--- src/rtl/spi_poll_pkg.sv ---
// Shared types and frame layout for the polled SPI servo-command receiver.
package spi_poll_pkg;

  localparam int FRAME_BITS = 40;

  // Frame fields, MSB first: header, servo_x, servo_y, mode, checksum
  localparam int HDR_MSB  = 39;
  localparam int HDR_LSB  = 32;
  localparam int X_MSB    = 31;
  localparam int X_LSB    = 24;
  localparam int Y_MSB    = 23;
  localparam int Y_LSB    = 16;
  localparam int MODE_MSB = 15;
  localparam int MODE_LSB = 8;
  localparam int CSUM_MSB = 7;
  localparam int CSUM_LSB = 0;

  localparam logic [7:0] DEFAULT_HEADER = 8'hA5;

  typedef enum logic [1:0] {
    IDLE  = 2'd0,
    START = 2'd1,
    WAIT  = 2'd2,
    CHECK = 2'd3
  } state_t;

  typedef enum logic [1:0] {
    ERR_NONE    = 2'd0,
    ERR_TIMEOUT = 2'd1,
    ERR_HDR     = 2'd2,
    ERR_CSUM    = 2'd3
  } err_t;

  function automatic logic [7:0] frame_csum(input logic [FRAME_BITS-1:0] f);
    return f[HDR_MSB:HDR_LSB] ^ f[X_MSB:X_LSB] ^ f[Y_MSB:Y_LSB] ^ f[MODE_MSB:MODE_LSB];
  endfunction

endpackage

--- src/rtl/spi_poll_ctrl_if.sv ---
// Start/done handshake and frame bus between the poll controller and the SPI receiver.
interface spi_poll_ctrl_if;
  import spi_poll_pkg::*;

  logic                  spi_start;
  logic                  spi_done;
  logic [FRAME_BITS-1:0] spi_data;

  modport master (output spi_start, input spi_done, input spi_data);
  modport slave  (input spi_start, output spi_done, output spi_data);

endinterface

--- src/rtl/spi_poll_ctrl_poll_timer.sv ---
// Free-running poll period timer; held at zero while disabled.
module poll_timer #(
  parameter int PERIOD = 1_000_000
) (
  input  logic clk,
  input  logic rst,
  input  logic enable,
  output logic tick
);

  localparam int            CW   = $clog2(PERIOD);
  localparam logic [CW-1:0] TERM = CW'(PERIOD - 1);

  logic [CW-1:0] cnt_r;

  // Period counter wrapping at terminal count
  always_ff @(posedge clk) begin
    if (rst) begin
      cnt_r <= {CW{1'b0}};
    end else if (!enable || (cnt_r == TERM)) begin
      cnt_r <= {CW{1'b0}};
    end else begin
      cnt_r <= cnt_r + CW'(1);
    end
  end

  assign tick = enable && (cnt_r == TERM);

endmodule

--- src/rtl/spi_poll_ctrl.sv ---
// Polled SPI frame scheduler: one supervised receive per poll period; only
// header- and checksum-valid frames reach the registered servo outputs.
module spi_poll_ctrl
  import spi_poll_pkg::*;
#(
  parameter int         POLL_CYCLES    = 1_000_000,
  parameter int         TIMEOUT_CYCLES = 64,
  parameter logic [7:0] HEADER         = DEFAULT_HEADER
) (
  input  logic            clk,
  input  logic            rst,
  input  logic            enable,
  spi_poll_ctrl_if.master spi,
  output logic [7:0]      servo_x,
  output logic [7:0]      servo_y,
  output logic [7:0]      servo_mode,
  output logic            cmd_valid,
  output logic            link_ok,
  output logic [1:0]      err_code,
  output logic [7:0]      err_cnt,
  output logic            overrun
);

  localparam int            TW       = $clog2(TIMEOUT_CYCLES);
  localparam logic [TW-1:0] TMO_LAST = TW'(TIMEOUT_CYCLES - 1);

  state_t                state_r, state_nxt_s;
  err_t                  chk_err_s, fail_code_s, err_code_r;
  logic                  tick_s, capture_s, timeout_s, frame_ok_s, fail_s;
  logic [TW-1:0]         tmo_cnt_r;
  logic [FRAME_BITS-1:0] frame_r;
  logic [1:0]            streak_r;
  logic [7:0]            servo_x_r, servo_y_r, servo_mode_r, err_cnt_r;
  logic                  spi_start_r, cmd_valid_r, link_ok_r, overrun_r;

  poll_timer #(.PERIOD(POLL_CYCLES)) u_timer (
    .clk    (clk),
    .rst    (rst),
    .enable (enable),
    .tick   (tick_s)
  );

  // Next-state logic; spi_done wins over a same-cycle timeout
  always_comb begin
    state_nxt_s = state_r;
    capture_s   = 1'b0;
    timeout_s   = 1'b0;
    case (state_r)
      IDLE: begin
        if (tick_s) state_nxt_s = START;
        else        state_nxt_s = IDLE;
      end
      START: state_nxt_s = WAIT;
      WAIT: begin
        if (spi.spi_done) begin
          state_nxt_s = CHECK;
          capture_s   = 1'b1;
        end else if (tmo_cnt_r == TMO_LAST) begin
          state_nxt_s = IDLE;
          timeout_s   = 1'b1;
        end else begin
          state_nxt_s = WAIT;
        end
      end
      CHECK:   state_nxt_s = IDLE;
      default: state_nxt_s = IDLE;
    endcase
  end

  // Frame validation (header has priority) and failure classification
  always_comb begin
    chk_err_s = ERR_NONE;
    if (frame_r[HDR_MSB:HDR_LSB] != HEADER) begin
      chk_err_s = ERR_HDR;
    end else if (frame_r[CSUM_MSB:CSUM_LSB] != frame_csum(frame_r)) begin
      chk_err_s = ERR_CSUM;
    end else begin
      chk_err_s = ERR_NONE;
    end
    fail_code_s = chk_err_s;
    if (timeout_s) fail_code_s = ERR_TIMEOUT;
    else           fail_code_s = chk_err_s;
  end

  assign frame_ok_s = (state_r == CHECK) && (chk_err_s == ERR_NONE);
  assign fail_s     = timeout_s || ((state_r == CHECK) && (chk_err_s != ERR_NONE));

  // Timeout counter: cleared in START, counts every WAIT cycle
  always_ff @(posedge clk) begin
    if (rst)                  tmo_cnt_r <= {TW{1'b0}};
    else if (state_r == START) tmo_cnt_r <= {TW{1'b0}};
    else if (state_r == WAIT)  tmo_cnt_r <= tmo_cnt_r + TW'(1);
    else                       tmo_cnt_r <= tmo_cnt_r;
  end

  // State, handshake, frame capture and registered status outputs
  always_ff @(posedge clk) begin
    if (rst) begin
      state_r      <= IDLE;
      spi_start_r  <= 1'b0;
      frame_r      <= {FRAME_BITS{1'b0}};
      servo_x_r    <= 8'd0;
      servo_y_r    <= 8'd0;
      servo_mode_r <= 8'd0;
      cmd_valid_r  <= 1'b0;
      link_ok_r    <= 1'b0;
      err_code_r   <= ERR_NONE;
      err_cnt_r    <= 8'd0;
      streak_r     <= 2'd0;
      overrun_r    <= 1'b0;
    end else begin
      state_r     <= state_nxt_s;
      spi_start_r <= (state_nxt_s == START);
      cmd_valid_r <= frame_ok_s;
      if (capture_s) frame_r <= spi.spi_data;
      // A tick outside IDLE is dropped, never queued
      if (tick_s && (state_r != IDLE)) overrun_r <= 1'b1;
      if (frame_ok_s) begin
        servo_x_r    <= frame_r[X_MSB:X_LSB];
        servo_y_r    <= frame_r[Y_MSB:Y_LSB];
        servo_mode_r <= frame_r[MODE_MSB:MODE_LSB];
        link_ok_r    <= 1'b1;
        err_code_r   <= ERR_NONE;
        streak_r     <= 2'd0;
      end else if (fail_s) begin
        err_code_r <= fail_code_s;
        if (err_cnt_r != 8'hFF) err_cnt_r <= err_cnt_r + 8'd1;
        if (streak_r != 2'd3)   streak_r  <= streak_r + 2'd1;
        if (streak_r >= 2'd2)   link_ok_r <= 1'b0;
      end
    end
  end

  assign spi.spi_start = spi_start_r;
  assign servo_x       = servo_x_r;
  assign servo_y       = servo_y_r;
  assign servo_mode    = servo_mode_r;
  assign cmd_valid     = cmd_valid_r;
  assign link_ok       = link_ok_r;
  assign err_code      = err_code_r;
  assign err_cnt       = err_cnt_r;
  assign overrun       = overrun_r;

endmodule

--- src/flat_wrapper.sv ---
// flat-port wrapper written by rule: the top's interface ports become plain ports
module spi_poll_ctrl_flat import spi_poll_pkg::*;
#(
  parameter int         POLL_CYCLES    = 1_000_000,
  parameter int         TIMEOUT_CYCLES = 64,
  parameter logic [7:0] HEADER         = DEFAULT_HEADER
)
  (clk, rst, enable, servo_x, servo_y, servo_mode, cmd_valid, link_ok, err_code, err_cnt, overrun, spi_spi_start, spi_spi_done, spi_spi_data);
  spi_poll_ctrl_if spi_i ();
  input  logic clk;
  input  logic rst;
  input  logic enable;
  output logic [7:0] servo_x;
  output logic [7:0] servo_y;
  output logic [7:0] servo_mode;
  output logic cmd_valid;
  output logic link_ok;
  output logic [1:0] err_code;
  output logic [7:0] err_cnt;
  output logic overrun;
  output wire logic [$bits(spi_i.spi_start)-1:0] spi_spi_start;
  input wire logic [$bits(spi_i.spi_done)-1:0] spi_spi_done;
  input wire logic [$bits(spi_i.spi_data)-1:0] spi_spi_data;
  assign spi_spi_start = spi_i.spi_start;
  assign spi_i.spi_done = spi_spi_done;
  assign spi_i.spi_data = spi_spi_data;
  spi_poll_ctrl #(.POLL_CYCLES(POLL_CYCLES), .TIMEOUT_CYCLES(TIMEOUT_CYCLES), .HEADER(HEADER)) u_core (.clk(clk), .rst(rst), .enable(enable), .spi(spi_i), .servo_x(servo_x), .servo_y(servo_y), .servo_mode(servo_mode), .cmd_valid(cmd_valid), .link_ok(link_ok), .err_code(err_code), .err_cnt(err_cnt), .overrun(overrun));
endmodule
--- config.mk ---
export PLATFORM = asap7
export DESIGN_NAME = spi_poll_ctrl_flat
export DESIGN_NICKNAME = d
export VERILOG_FILES = /design/src/rtl/spi_poll_pkg.sv /design/src/rtl/spi_poll_ctrl_if.sv /design/src/rtl/spi_poll_ctrl_poll_timer.sv /design/src/rtl/spi_poll_ctrl.sv /design/src/flat_wrapper.sv
export SDC_FILE = /design/constraint.sdc
export NUM_CORES = 1
export LEC_CHECK = 0
export BUFFER_PORTS_ARGS = -buffer_cell BUFx2_ASAP7_75t_R
export CAP_MARGIN = 20
export CORE_MARGIN = 0.5
export CORE_UTILIZATION = 60
export CORNER = BC
export DETAILED_ROUTE_END_ITERATION = 6
export GPL_ROUTABILITY_DRIVEN = 0
export PLACE_DENSITY = 0.95
export SYNTH_ARGS = -nofsm -noshare
export SYNTH_HDL_FRONTEND = slang
export SYNTH_HIERARCHICAL = 1
export SYNTH_MINIMUM_KEEP_SIZE = 0
export SYNTH_SLANG_ARGS = --single-unit
--- constraint.sdc ---
# times in ps, capacitances in fF
create_clock -name clk -period 390 [get_ports clk]
set_input_delay 19.5 -clock clk [delete_from_list [all_inputs] [get_ports clk]]
set_output_delay 19.5 -clock clk [all_outputs]
set_load 3 [all_outputs]
Word level (Yosys, flattened, before mapping)
Index checks and enable logic that the tools add are counted.
- output and inout port bits: 38
- logic and storage cells: 67
- input bits: 44
- register bits: 108
- magnitude comparators: 1
- eq/ne operators: 10
- reduce and logical (&&, ||, !) cells: 19
- bitwise gates (word level): 4
- muxes and demuxes: 15
- add/sub/neg operators: 4
- operators by type and width (kind ; number):
    8-bit bitwise XOR ; 3
    20-bit by 1-bit adder with 20-bit output (second input constant) ; 1
    20-bit == test (second input constant) ; 1
    8-bit != test (second input constant) ; 2
    2-bit 2-to-1 mux ; 5
    1-bit 2-to-1 mux ; 9
    8-bit by 1-bit adder with 8-bit output (second input constant) ; 1
    8-bit != test ; 1
    2-bit one-hot mux with 4 select lines ; 1
    2-bit nonzero test ; 4
    6-bit by 1-bit adder with 6-bit output (second input constant) ; 1
    6-bit == test (second input constant) ; 1
    2-bit OR reduction ; 3
    2-bit by 1-bit == test with 1-bit output (second input constant) ; 2
    2-bit == test (second input constant) ; 2
    1-bit logical AND ; 4
    2-bit logical NOT ; 2
    2-bit AND reduction ; 2
    3-bit AND reduction ; 1
    2-bit by 1-bit adder with 2-bit output (second input constant) ; 1
    2-bit >= comparator (second input constant) ; 1
    1-bit logical OR ; 2
    2-bit != test (second input constant) ; 1
    1-bit logical NOT ; 1
    1-bit NOT ; 1

Logic depth before layout (Yosys ltp)
Gate-level depths: netlist of the first run.
- word-level depth: 11
- gate-level depth with buffers: 10
- depth with buffers taken out: 8

By module
The synthesis of the first run kept the hierarchy.
- by module, submodules not included (module ; sequential area each (um^2) ; area an instance (um^2) ; instances ; cells each):
    spi_poll_ctrl ; 25.661 ; 56.454 ; 1 ; 385
    poll_timer ; 5.832 ; 15.207 ; 1 ; 98

Worst setup path after synthesis of the first run
Ideal clock, no wire load.
- path kind: register to register
- from: reg u_core.frame_r[13]
- to: reg u_core.servo_x_r[7] (netlist: u_core/servo_x[7])
- library setup time: 13.1 ps
- buffers on the path: 2
- clock period less this slack: 236.7 ps
- data arrival time: 223.6 ps
- required time: 376.9 ps
- cell stages (with the launch flop): 11
- slack: 153.3 ps
- path through: DFFHQNx1 XNOR2x1 XNOR2x1 XNOR2x1 AND4x1 AND3x4 NAND2x2 OR2x2 BUFx6f BUFx12f OAI22x1
- cells in the longest elaborated chain, start to end: 6
- RTL lines (item ; RTL line ; source):
    from (decl) ; spi_poll_ctrl.sv:31 ; logic [FRAME_BITS-1:0] frame_r;
    from (signal assigned) ; spi_poll_ctrl.sv:101 ; frame_r <= {FRAME_BITS{1'b0}};
    from (signal assigned) ; spi_poll_ctrl.sv:115 ; if (capture_s) frame_r <= spi.spi_data;
    8-bit bitwise XOR ; spi_poll_pkg.sv:35 ; return f[HDR_MSB:HDR_LSB] ^ f[X_MSB:X_LSB] ^ f[Y_MSB:Y_LSB] ^ f[MODE_MSB:MODE_LSB];
    8-bit != test ; spi_poll_ctrl.sv:75 ; end else if (frame_r[CSUM_MSB:CSUM_LSB] != frame_csum(frame_r)) begin
    2-bit 2-to-1 mux ; spi_poll_ctrl.sv:75 ;
    2-bit 2-to-1 mux ; spi_poll_ctrl.sv:73 ; if (frame_r[HDR_MSB:HDR_LSB] != HEADER) begin
    2-bit logical NOT ; spi_poll_ctrl.sv:85 ; assign frame_ok_s = (state_r == CHECK) && (chk_err_s == ERR_NONE);
    1-bit logical AND ; spi_poll_ctrl.sv:85 ;
    to (signal assigned) ; spi_poll_ctrl.sv:119 ; servo_x_r <= frame_r[X_MSB:X_LSB];
    to (decl) ; spi_poll_ctrl.sv:33 ; logic [7:0] servo_x_r, servo_y_r, servo_mode_r, err_cnt_r;
No other way between the ends.
A chain may end at the register's enable or synchronous reset.

Worst setup path after layout of the first run
- from: reg u_core.frame_r[26]
- to: reg u_core.servo_x_r[7] (netlist: u_core/servo_x[7])
- cells in the longest elaborated chain, start to end: 8
- RTL lines (item ; RTL line):
    8-bit bitwise XOR (3 in a row) ; spi_poll_pkg.sv:35
    8-bit != test ; spi_poll_ctrl.sv:75
    2-bit 2-to-1 mux ; spi_poll_ctrl.sv:75
    2-bit 2-to-1 mux ; spi_poll_ctrl.sv:73
    2-bit logical NOT ; spi_poll_ctrl.sv:85
    1-bit logical AND ; spi_poll_ctrl.sv:85
No other way between the ends.

==> summary.md, run 1 <==
| Metric | Value |
|---|---|
| Remaining DRCs | `0` |
| Sequential cell area | `31.5 µm²` |
| PortBufs | `81` |
| Max_cap viols | `0` |
| Post-synth net total | `527` |
| Combined area of all synthesized cells | `71.7 µm²` |
| Detailed-router iteration count before antenna repair | `4` |
| Area share of and/or/nand/nor cells after synthesis | `0.183` |
| Tightest Pin Transition | `116 ps` |
| Prevailing post-synth register cell | `DFFHQNx1_ASAP7_75t_R` |
| Overall track demand over capacity in global routing | `0.120` |
| Crit Reg-Reg Startpoint | `u_core/frame_r[26]` |
| Number of warnings reported in the yosys synthesis log | `34` |
| Global-route wire length before repair | `2130 µm` |
| Total number of clock tree sinks | `108` |
| Worst-path fanout max | `25` |
| Die boundary width | `11.9 µm` |
| Core region area | `approximately 120 µm²` |
| Critical Path Start Type | `flip-flop` |
| Slowest stage cell, crit path | `DFFHQNx1_ASAP7_75t_R` |
| Area delta synth->final | `19.4%` |
| Ratio of final minimum period to clock period | `0.714` |
| Headroom to the max-slew limit | `0.637` |
| P per Cell Area | `between 8000 and 9000 nW/µm²` |
| Total Power | `0.741 mW` |
| Hold path endpoint | `u_core/u_timer/cnt_r[4]` |
| Initial DRC Count | `94` |
| Vias | `between 4k and 5k` |
| Number of clock buffers inserted by TritonCTS | `9` |
| CTS tree | `built` |
| Routed wire length | `1350 µm` |
| Commonest cells post-synth | `DFFHQNx1_ASAP7_75t_R (108), INVx1_ASAP7_75t_R (57), NAND2x1_ASAP7_75t_R (45), OA211x2_ASAP7_75t_R (45), XNOR2x2_ASAP7_75t_R (26)` |
| Largest net degree at the start of global routing | `between 50 and 60` |
| Class of the tightest hold or removal check | `input pin to flip-flop` |
| Synth top area share | `0.439` |
| Worst vdd rail ir drop | `0.00670 V` |
| Setup slack of the most critical reg-to-reg path | `111 ps` |
| Count of filler cells inserted in the layout | `474` |
| Leak | `approximately 52 nW` |
| Mapped Cells | `483` |
| Clk root buf | `BUFx4_ASAP7_75t_R` |
| Cell Rows | `40` |
| Hold Crit Start | `enable` |
| Synthesized-area fraction occupied by xor and xnor cells | `0.107` |
| Register clock-pin slew on the reported worst setup and hold paths | `around 23 ps` |
| Initial Util | `0.611` |
| Htree depth | `3` |
| Area fraction in compound gates after synthesis | `0.193` |
| Mapped Avg Cell Area | `0.148 µm²` |
| Pre-CTS setup slack | `129 ps` |
| Vias in the first global route | `4611` |
| Max Clock Skew | `4.11 ps` |
| Setup Crit Path Kind | `flip-flop to flip-flop` |
| Inserted Diodes | `0` |
| Average detailed-routed wire length per instance | `1.87 µm` |
| Die height | `~12 µm` |
| Remaining global-route overflow | `0` |
| Number of ports placed on the die boundary | `82` |
| Top-count cell post-synth | `DFFHQNx1_ASAP7_75t_R` |
| Crit. End Element | `flip-flop` |
| Number of buffers inserted by post-CTS setup repair | `0` |
| Data arrival time at the worst-slack endpoint | `316 ps` |
| Estimated wirelength of the detail-placed design | `between 800 and 900 µm` |
| Multi-input gate area | `34.6 µm²` |
| Async S/R FF share, synth | `0` |
| Final net count | `678` |
| Floorplan die area | `between 100 and 150 µm²` |
| Number of synthesized register bits | `around 110` |
| Number of failing hold endpoints at the final stage | `0` |
| Critical path's most frequent cell | `XNOR2x1_ASAP7_75t_R` |
| Number of hold-repair buffers added at the cts stage | `78` |
| Count of cells along the worst hold path | `4` |
| Clock network latency to the later pin of the worst-skew pair | `51 ps` |
| Number of failing setup endpoints in the final timing report | `0` |
| Reg-to-Reg End | `u_core/servo_x[7]` |
| Setup ws final | `111 ps` |
| Cell Chain, Critical Path | `XNOR2x2 -> XNOR2x1 -> XNOR2x1 -> AND4x1 -> AND3x4 -> NAND2x2 -> OR2x2 -> OAI22x1` |
| Largest buffer count on any clock path | `2` |
| Result of the run | `finished clean` |
| Largest family of logic cells by synthesized area | `compound AO/OA/AOI/OAI gates` |
| Unique cell type count in the Yosys netlist | `37` |
| Post-detailed-route count of antenna-violating nets | `0` |
| Worst endpoint required time | `428 ps` |
| Ratio of routed vias to standard cells | `6.86` |
| Top area cells in the synthesized netlist | `DFFHQNx1_ASAP7_75t_R (44%), OA211x2_ASAP7_75t_R (7.3%), XNOR2x2_ASAP7_75t_R (5.8%), NAND2x1_ASAP7_75t_R (5.5%), OAI22x1_ASAP7_75t_R (4.9%)` |
| Final count of pins violating max slew | `0` |
| Crit path largest cell delay | `50 ps` |
| Fraction of final layout cells with drive strength greater than 1 | `0.466` |
| Largest area contributor in the synthesized netlist | `DFFHQNx1_ASAP7_75t_R` |
| Number of gates resized after CTS | `0` |
| Setup repair after global routing missed its margin | `no` |
| Final min period | `279 ps` |
| Highest Clock Rate | `3590 MHz` |
| Worst R2R Path Depth | `8` |
| Arithmetic-cell share of the synthesized area counting full adders, half adders and majority gates | `0` |
| Final sum of negative setup slack | `0 ps` |
| Portion of the post-synthesis area used by sequential elements | `0.439` |
[cell families (layout without fill, tap and decap cells)]
group	after synthesis	count (layout)
AOI/OAI and AO/OA	108	108
xor gates and xnor gates	46	46
buffers and inverters	86	241
DFF	108	108
and+or+nand+nor	135	135
[where the power goes]
group,switching [mW],internal (mW),total (mW),leakage [nW]
clock network,0.136,0.149,0.285,1.96
logic,0.0176,0.0233,0.0409,32.4
registers,0.000589,0.414,0.415,17.8
total,0.154,0.586,0.741,52.2
[final cells by class]
type | instances | area share
well taps | 80 | 0.0273
multi-input cells | 289 | 0.404
clock inverters | 1 | 0.000852
clock buffers | 14 | 0.0254
inverters | 58 | 0.0298
flip-flops and latches | 108 | 0.368
repair buffers | 168 | 0.144
[worst max path at each step]
stage / start / end / slack (ps) / depth (start not counted)
after CTS: u_core/frame_r[15] / u_core/servo_y[5] / 121 / 8
after floorplan: u_core/frame_r[13] / u_core/servo_x[7] / 153 / 10
after global placement: u_core/frame_r[19] / u_core/servo_y[3] / 132 / 8
after detailed placement: u_core/frame_r[15] / u_core/servo_y[5] / 129 / 8
after global routing: u_core/frame_r[15] / u_core/servo_x[7] / 110 / 8
final: u_core/frame_r[26] / u_core/servo_x[7] / 111 / 8
[layer usage]
metal / vias up / routed length [µm] / global-route usage
M1: 1906 / - / -
M2: 2658 / 464 / 0.255
M3: 303 / 730 / 0.265
M4: 57 / 121 / 0.0369
M5: 0 / 28 / 0.0241
M6: 0 / 0 / 0
M7: - / 0 / 0
[state kept, by name, indices dropped and copies added, names as in the netlist, 6 cells and up]
| register | flops |
|---|---|
| u_core/frame_r | 40 |
| u_core/u_timer/cnt_r | 20 |
| u_core/err_cnt | 8 |
| u_core/servo_mode | 8 |
| u_core/servo_x | 8 |
| u_core/servo_y | 8 |
| u_core/tmo_cnt_r | 6 |
[critical path: cells and delay by family, from the launching register on]
kind / cells / cell delay (ps)
simple gates: 4 / 113
compound gates: 1 / 23
flops: 1 / 50
xor+xnor: 3 / 63
[metrics by stage]
step | instance area, µm² | util | hold WS, ps | cells
finish | 85.5 | 0.730 | 2.93 | 718
global route | 85.5 | 0.730 | 0.783 | 718
CTS | 85.1 | 0.726 | 0.204 | 712
detailed placement | 77.2 | 0.658 | 34.7 | 619
global placement | 77.2 | 0.658 | 34.1 | 619
floorplan | 71.7 | - | 19.0 | 483
[placed cells by master (no fill, tap or decap), drive strengths merged]
master,Yosys,routed
BUF,28,182
OA21,9,9
OR2,6,6
OA31,3,3
NOR3,4,4
OAI22,24,24
AND5,3,3
OR5,3,3
INV,58,59
AND2,8,8
OAI21,10,10
OA211,45,45
AOI21,4,4
OR3,12,12
AO21,6,6
AND4,7,7
NOR2,23,23
AOI211,3,3
XOR2,2,2
OR4,13,13
AND3,10,10
AO31,3,3
DFFHQN,108,108
NAND2,46,46
AO32,1,1
XNOR2,44,44
Power figures use the tool's default switching activity.
==> inputs of run 2 (changes only) <==
ABC_AREA = 1   (was default)
CORE_UTILIZATION = 58   (was 60)
PLACE_DENSITY = 0.94   (was 0.95)
clock period = 257 ps   (was 390 ps; I/O delays follow)
==> summary.md, run 2 <==
| Metric | Value |
|---|---|
| Number of failing hold endpoints at the final stage | `0` |
| Pre-CTS setup slack | `16.0 ps` |
| Leak | `60.7 nW` |
| Portion of the post-synthesis area used by sequential elements | `0.398` |
| Remaining DRCs | `0` |
| Crit Reg-Reg Startpoint | `u_core/frame_r[10]` |
| Cell Rows | `43` |
| P per Cell Area | `11500 nW/µm²` |
| Vias | `5556` |
| Sequential cell area | `about 32 µm²` |
| Ratio of routed vias to standard cells | `6.64` |
| Routed wire length | `between 1000 and 1500 µm` |
| Max Clock Skew | `4.33 ps` |
| Async S/R FF share, synth | `0` |
| Top-count cell post-synth | `DFFHQNx1_ASAP7_75t_R` |
| Count of filler cells inserted in the layout | `536` |
| Clock network latency to the later pin of the worst-skew pair | `51 ps` |
| Overall track demand over capacity in global routing | `0.119` |
| Hold Crit Start | `enable` |
| CP Launch Point | `u_core/frame_r[10]` |
| Number of synthesized register bits | `108` |
| Count of cells along the worst hold path | `5` |
| PortBufs | `81` |
| Mapped Avg Cell Area | `0.137 µm²` |
| Worst R2R Path Depth | `10` |
| Crit. End Element | `flip-flop` |
| Max reg flops | `40` |
| Class of the tightest hold or removal check | `input pin to flip-flop` |
| Combined area of all synthesized cells | `79.2 µm²` |
| Data arrival time at the worst-slack endpoint | `289 ps` |
| Tightest Pin Transition | `between 70 and 80 ps` |
| Ratio of final minimum period to clock period | `0.977` |
| Setup Crit Path Kind | `flip-flop to flip-flop` |
| Worst vdd rail ir drop | `0.00621 V` |
| Setup slack of the most critical reg-to-reg path | `about 6 ps` |
| Post-synth net total | `620` |
| Estimated wirelength of the detail-placed design | `1040 µm` |
| Total number of clock tree sinks | `108` |
| Unique cell type count in the Yosys netlist | `34` |
| Initial DRC Count | `80` |
| Final sum of negative setup slack | `0 ps` |
| Core region area | `~130 µm²` |
| Critical Path Start Type | `flip-flop` |
| Largest buffer count on any clock path | `2` |
| Most flops, register | `u_core/frame_r` |
| Final count of pins violating max slew | `0` |
| Synth top area share | `0.398` |
| Number of warnings reported in the yosys synthesis log | `34` |
| Post-detailed-route count of antenna-violating nets | `0` |
| Hold path endpoint | `u_core/u_timer/cnt_r[4]` |
| Prevailing post-synth register cell | `DFFHQNx1_ASAP7_75t_R` |
| Max_cap viols | `0` |
| Worst-path fanout max | `25` |
| Commonest cells post-synth | `DFFHQNx1_ASAP7_75t_R (108), INVx1_ASAP7_75t_R (84), NAND2x1_ASAP7_75t_R (73)` |
| CTS tree | `built` |
| Die boundary width | `12.7 µm` |
| Largest area contributor in the synthesized netlist | `DFFHQNx1_ASAP7_75t_R` |
| Mapped Cells | `576` |
| Worst endpoint required time | `295 ps` |
| Headroom to the max-slew limit | `0.759` |
| Fraction of final layout cells with drive strength greater than 1 | `0.431` |
| Reg-to-Reg End | `u_core/servo_y[4]` |
| Multi-input gate area | `41.1 µm²` |
| Top library cells by usage in the layout, fill and taps aside | `BUFx2_ASAP7_75t_R (170), DFFHQNx1_ASAP7_75t_R (106), INVx1_ASAP7_75t_R (83)` |
| Number of failing setup endpoints in the final timing report | `0` |
| Largest registers in the final layout | `u_core/frame_r (40), u_core/u_timer/cnt_r (20)` |
| Top area cells in the synthesized netlist | `DFFHQNx1_ASAP7_75t_R (40%), NAND2x1_ASAP7_75t_R (8.1%), NOR2x1_ASAP7_75t_R (5.3%), OA211x2_ASAP7_75t_R (5.2%), INVx1_ASAP7_75t_R (4.6%)` |
| Number of clock buffers inserted by TritonCTS | `9` |
| Highest Clock Rate | `3980 MHz` |
| Initial Util | `0.587` |
| Final min period | `251 ps` |
| Htree depth | `3` |
| Final net count | `roughly 790` |
| Inserted Diodes | `0` |
| Die height | `around 13 µm` |
| Largest net degree at the start of global routing | `41` |
| Number of ports placed on the die boundary | `82` |
| Global-route wire length before repair | `2470 µm` |
| Average detailed-routed wire length per instance | `1.79 µm` |
| Area delta synth->final | `20.2%` |
| Remaining global-route overflow | `0` |
| Floorplan die area | `161 µm²` |
| Setup ws final | `5.99 ps` |
| Register clock-pin slew on the reported worst setup and hold paths | `23 ps` |
| Final hold slack | `1.45 ps` |
| Vias in the first global route | `5456` |
| Result of the run | `finished clean` |
| Detailed-router iteration count before antenna repair | `3` |
| Clk root buf | `BUFx4_ASAP7_75t_R` |
| Most frequent standard cell in the layout excluding fill and tap cells | `BUFx2_ASAP7_75t_R` |
## run 2: cells by family (layout without fill, tap and decap cells)
group	Yosys count	count (layout)	synth area share
AOI/OAI and AO/OA	125	125	0.187
buffers and inverters	111	286	0.0836
xor gates and xnor gates	50	50	0.103
and+or+nand+nor	182	182	0.228
DFF	108	108	0.398
## run 2: worst max-delay path by stage
| stage | end | depth (start not counted) | slack (ps) |
|---|---|---|---|
| 5_1_grt | u_core/servo_y[5] | 10 | -0.4 |
| 6_report | u_core/servo_y[4] | 10 | 6 |
| 2_1_floorplan | u_core/streak_r[1] | 12 | 23 |
| 4_1_cts | u_core/servo_y[4] | 11 | 10 |
| 3_3_place_gp | u_core/servo_x[1] | 11 | 20 |
| 3_5_place_dp | u_core/servo_x[1] | 11 | 16 |
## run 2: area by class of cell
cell class	instances	area share
Multi-Input combinational cell	357	0.432
Sequential cell	108	0.331
Timing Repair Buffer	183	0.146
Inverter	88	0.0418
Tap cell	86	0.0264
Clock buffer	12	0.0175
Clock inverter	3	0.00536
## run 2: report_power, final
group | internal, mW | switching, mW
Sequential | 0.629 | 0.000800
Clock | 0.177 | 0.221
Combinational | 0.0363 | 0.0280
## run 2: per-stage QoR
stage	utilization	instance area, µm²	cells	power (mW)
after floorplan	-	79.2	576	0.679
final	0.706	95.1	837	1.09
after global routing	0.706	95.1	837	1.11
after detailed placement	0.642	86.5	734	0.692
after global placement	0.642	86.5	734	0.691
after CTS	0.706	95.1	837	1.09
## run 2: what timing repair did
item,CTS,global route
hold buffers,88,0
setup endpoints to repair,0,10
hold endpoints to repair,50,0
gates resized for setup,0,2
setup buffers,0,0
## run 2: metal layers
| layer | global-route usage | wire, µm |
|---|---|---|
| M3 | 0.268 | 819 |
| M7 | 0 | 0 |
| M4 | 0.0423 | 125 |
| M6 | 0 | 0 |
| M5 | 0.0196 | 27 |
| M2 | 0.244 | 523 |
## run 2: critical path, cell delays in order (launching register included)
cell,delay (ps)
DFFHQNx1_ASAP7_75t_R,50
XOR2x1_ASAP7_75t_R,25
XNOR2x1_ASAP7_75t_R,20
XOR2x2_ASAP7_75t_R,22
NAND2x1_ASAP7_75t_R,13
NOR2x2_ASAP7_75t_R,13
NAND3x2_ASAP7_75t_R,17
NOR2x2_ASAP7_75t_R,14
NOR2x2_ASAP7_75t_R,19
INVx6_ASAP7_75t_R,20
OAI22x1_ASAP7_75t_R,14
==> inputs of run 3 (changes only) <==
SETUP_SLACK_MARGIN = 10.0   (was default)
==> summary.md, run 3 (synthesis results as in run 2) <==
| Metric | Value |
|---|---|
| Die boundary width | `12.7 µm` |
| Final min period | `approximately 240 ps` |
| Highest Clock Rate | `4120 MHz` |
| Crit. End Element | `flip-flop` |
| Tightest Pin Transition | `76.3 ps` |
| Routed M4 length | `135 µm` |
| Register clock-pin slew on the reported worst setup and hold paths | `between 20 and 25 ps` |
| Ratio of final minimum period to clock period | `0.945` |
| Remaining DRCs | `0` |
| Htree depth | `3` |
| M2 wire length | `between 500 and 600 µm` |
| Inserted Diodes | `0` |
| CTS tree | `built` |
| Max_cap viols | `0` |
| Vias | `between 5k and 6k` |
| Initial Util | `0.587` |
| Net switching power figure | `about 0.25 mW` |
| Worst-path fanout max | `25` |
| Pint | `0.842 mW` |
| Worst path bufs/invs | `1` |
| Cell Rows | `43` |
| Detailed-router iteration count before antenna repair | `4` |
| Overall track demand over capacity in global routing | `0.119` |
| Post-detailed-route count of antenna-violating nets | `0` |
| Crit path largest cell delay | `49 ps` |
| Worst vdd rail ir drop | `between 0.006 and 0.007 V` |
| Remaining global-route overflow | `0` |
| Max reg flops | `40` |
| Sequential share of power | `0.576` |
| Largest registers in the final layout | `u_core/frame_r (40), u_core/u_timer/cnt_r (20)` |
| Result of the run | `finished clean` |
| Vias in the first global route | `5456` |
| PortBufs | `81` |
| Top library cells by usage in the layout, fill and taps aside | `BUFx2_ASAP7_75t_R (170), DFFHQNx1_ASAP7_75t_R (104), INVx1_ASAP7_75t_R (83)` |
| Slowest stage cell, crit path | `DFFHQNx1_ASAP7_75t_R` |
| Cell Chain, Critical Path | `XOR2x1 -> XNOR2x1 -> XOR2x2 -> NAND2x1 -> NOR2x2 -> NAND3x2 -> NOR2x2 -> NOR2x2 -> INVx8 -> OAI22x1` |
| Most flops, register | `u_core/frame_r` |
| Average detailed-routed wire length per instance | `1.80 µm` |
| Critical Path Start Type | `flip-flop` |
| Estimated wirelength of the detail-placed design | `roughly 1000 µm` |
| Headroom to the max-slew limit | `0.762` |
| Critical path's most frequent cell | `NOR2x2_ASAP7_75t_R` |
| Leak | `63.1 nW` |
| Final count of pins violating max slew | `0` |
| Share of total power in combinational logic | `0.060` |
| Post-route core utilization | `0.716` |
| Max Clock Skew | `~4.2 ps` |
| Final net count | `roughly 800` |
| Clk root buf | `BUFx4_ASAP7_75t_R` |
| Largest net degree at the start of global routing | `41` |
| Most frequent standard cell in the layout excluding fill and tap cells | `BUFx2_ASAP7_75t_R` |
| Setup repair after global routing missed its margin | `yes` |
| Worst endpoint required time | `295 ps` |
| Number of clock buffers inserted by TritonCTS | `9` |
| Class of the tightest hold or removal check | `input pin to flip-flop` |
| Fraction of final layout cells with drive strength greater than 1 | `0.445` |
| Family of cells with the greatest summed delay on the critical path | `simple AND/OR/NAND/NOR gates` |
| Core region area | `about 130 µm²` |
| Setup Crit Path Kind | `flip-flop to flip-flop` |
| Number of failing hold endpoints at the final stage | `0` |
| Largest buffer count on any clock path | `2` |
| Number of failing setup endpoints in the final timing report | `0` |
| Area delta synth->final | `21.9%` |
| Ratio of routed vias to standard cells | `6.63` |
| Wire length on M3 | `around 850 µm` |
| Clock Power Share | `0.364` |
| Initial DRC Count | `between 90 and 100` |
| P per Cell Area | `11300 nW/µm²` |
| Global-route wire length before repair | `2470 µm` |
| Clock network latency to the later pin of the worst-skew pair | `around 50 ps` |
| Total number of clock tree sinks | `108` |
| Switching share of power | `0.229` |
| Data arrival time at the worst-slack endpoint | `281 ps` |
| Final sum of negative setup slack | `0 ps` |
| Floorplan die area | `161 µm²` |
| Die height | `12.7 µm` |
| Routed wire length | `approximately 1500 µm` |
| Number of ports placed on the die boundary | `82` |
[run 3: final timing paths]
path / endpoint / slack (ps) / from / cells past startpoint
max: u_core/servo_y[4] / 14 / u_core/frame_r[10] / 10
min: u_core/u_timer/cnt_r[4] / 1 / enable / 5
max reg2reg: u_core/servo_y[4] / 14 / u_core/frame_r[10] / 10
min reg2reg: u_core/servo_y[1] / 35 / u_core/servo_y[1] / 1
[run 3: metrics by stage]
step	setup WS (ps)	hold slack (ps)	instance area [µm²]	cells	total power, mW
floorplan	22.8	18.4	79.2	576	0.679
global placement	20.1	30.6	86.5	734	0.691
detailed placement	16.0	30.4	86.5	734	0.692
CTS	11.6	0.377	95.1	837	1.09
global route	7.25	-0.0443	96.5	852	1.11
finish	14.0	1.43	96.5	852	1.09
[run 3: worst register-to-register path, stage by stage, from the launching register on]
cell,delay (ps)
DFFHQNx1_ASAP7_75t_R,49
XOR2x1_ASAP7_75t_R,25
XNOR2x1_ASAP7_75t_R,20
XOR2x2_ASAP7_75t_R,23
NAND2x1_ASAP7_75t_R,14
NOR2x2_ASAP7_75t_R,14
NAND3x2_ASAP7_75t_R,17
NOR2x2_ASAP7_75t_R,14
NOR2x2_ASAP7_75t_R,18
INVx8_ASAP7_75t_R,17
OAI22x1_ASAP7_75t_R,20
[run 3: area by class of cell]
type                            instances  area (µm²)
Clock buffer                           12        1.66
Clock inverter                          3       0.510
Fill cell                             526        38.3
Inverter                               88        4.01
Multi-Input combinational cell        357        41.1
Sequential cell                       108        31.6
Tap cell                               86        2.51
Timing Repair Buffer                  198        15.2
[run 3: repair_timing]
item / CTS / global route
pin swaps: 0 / 1
hold endpoints to repair: 50 / 0
setup buffers: 0 / 15
setup endpoints to repair: 2 / 29
resized for setup: 1 / 4
hold buffers: 88 / 0
[run 3: metal layers]
metal / share of wire / GRT usage / up-vias
M6: 0 / 0 / 0
M3: 0.55 / 0.268 / 352
M5: 0.017 / 0.0196 / 0
M2: 0.34 / 0.244 / 3042
M1: - / - / 2208
M4: 0.088 / 0.0423 / 48
M7: 0 / 0 / -
[run 3: power by group through the flow]
stage | Combinational, mW | Clock (mW) | Sequential [mW]
finish | 0.0651 | 0.398 | 0.630
floorplan | 0.0234 | 0 | 0.656
global placement | 0.0355 | 0 | 0.656
detailed placement | 0.0358 | 0 | 0.656
CTS | 0.0628 | 0.397 | 0.629
global route | 0.0672 | 0.415 | 0.630
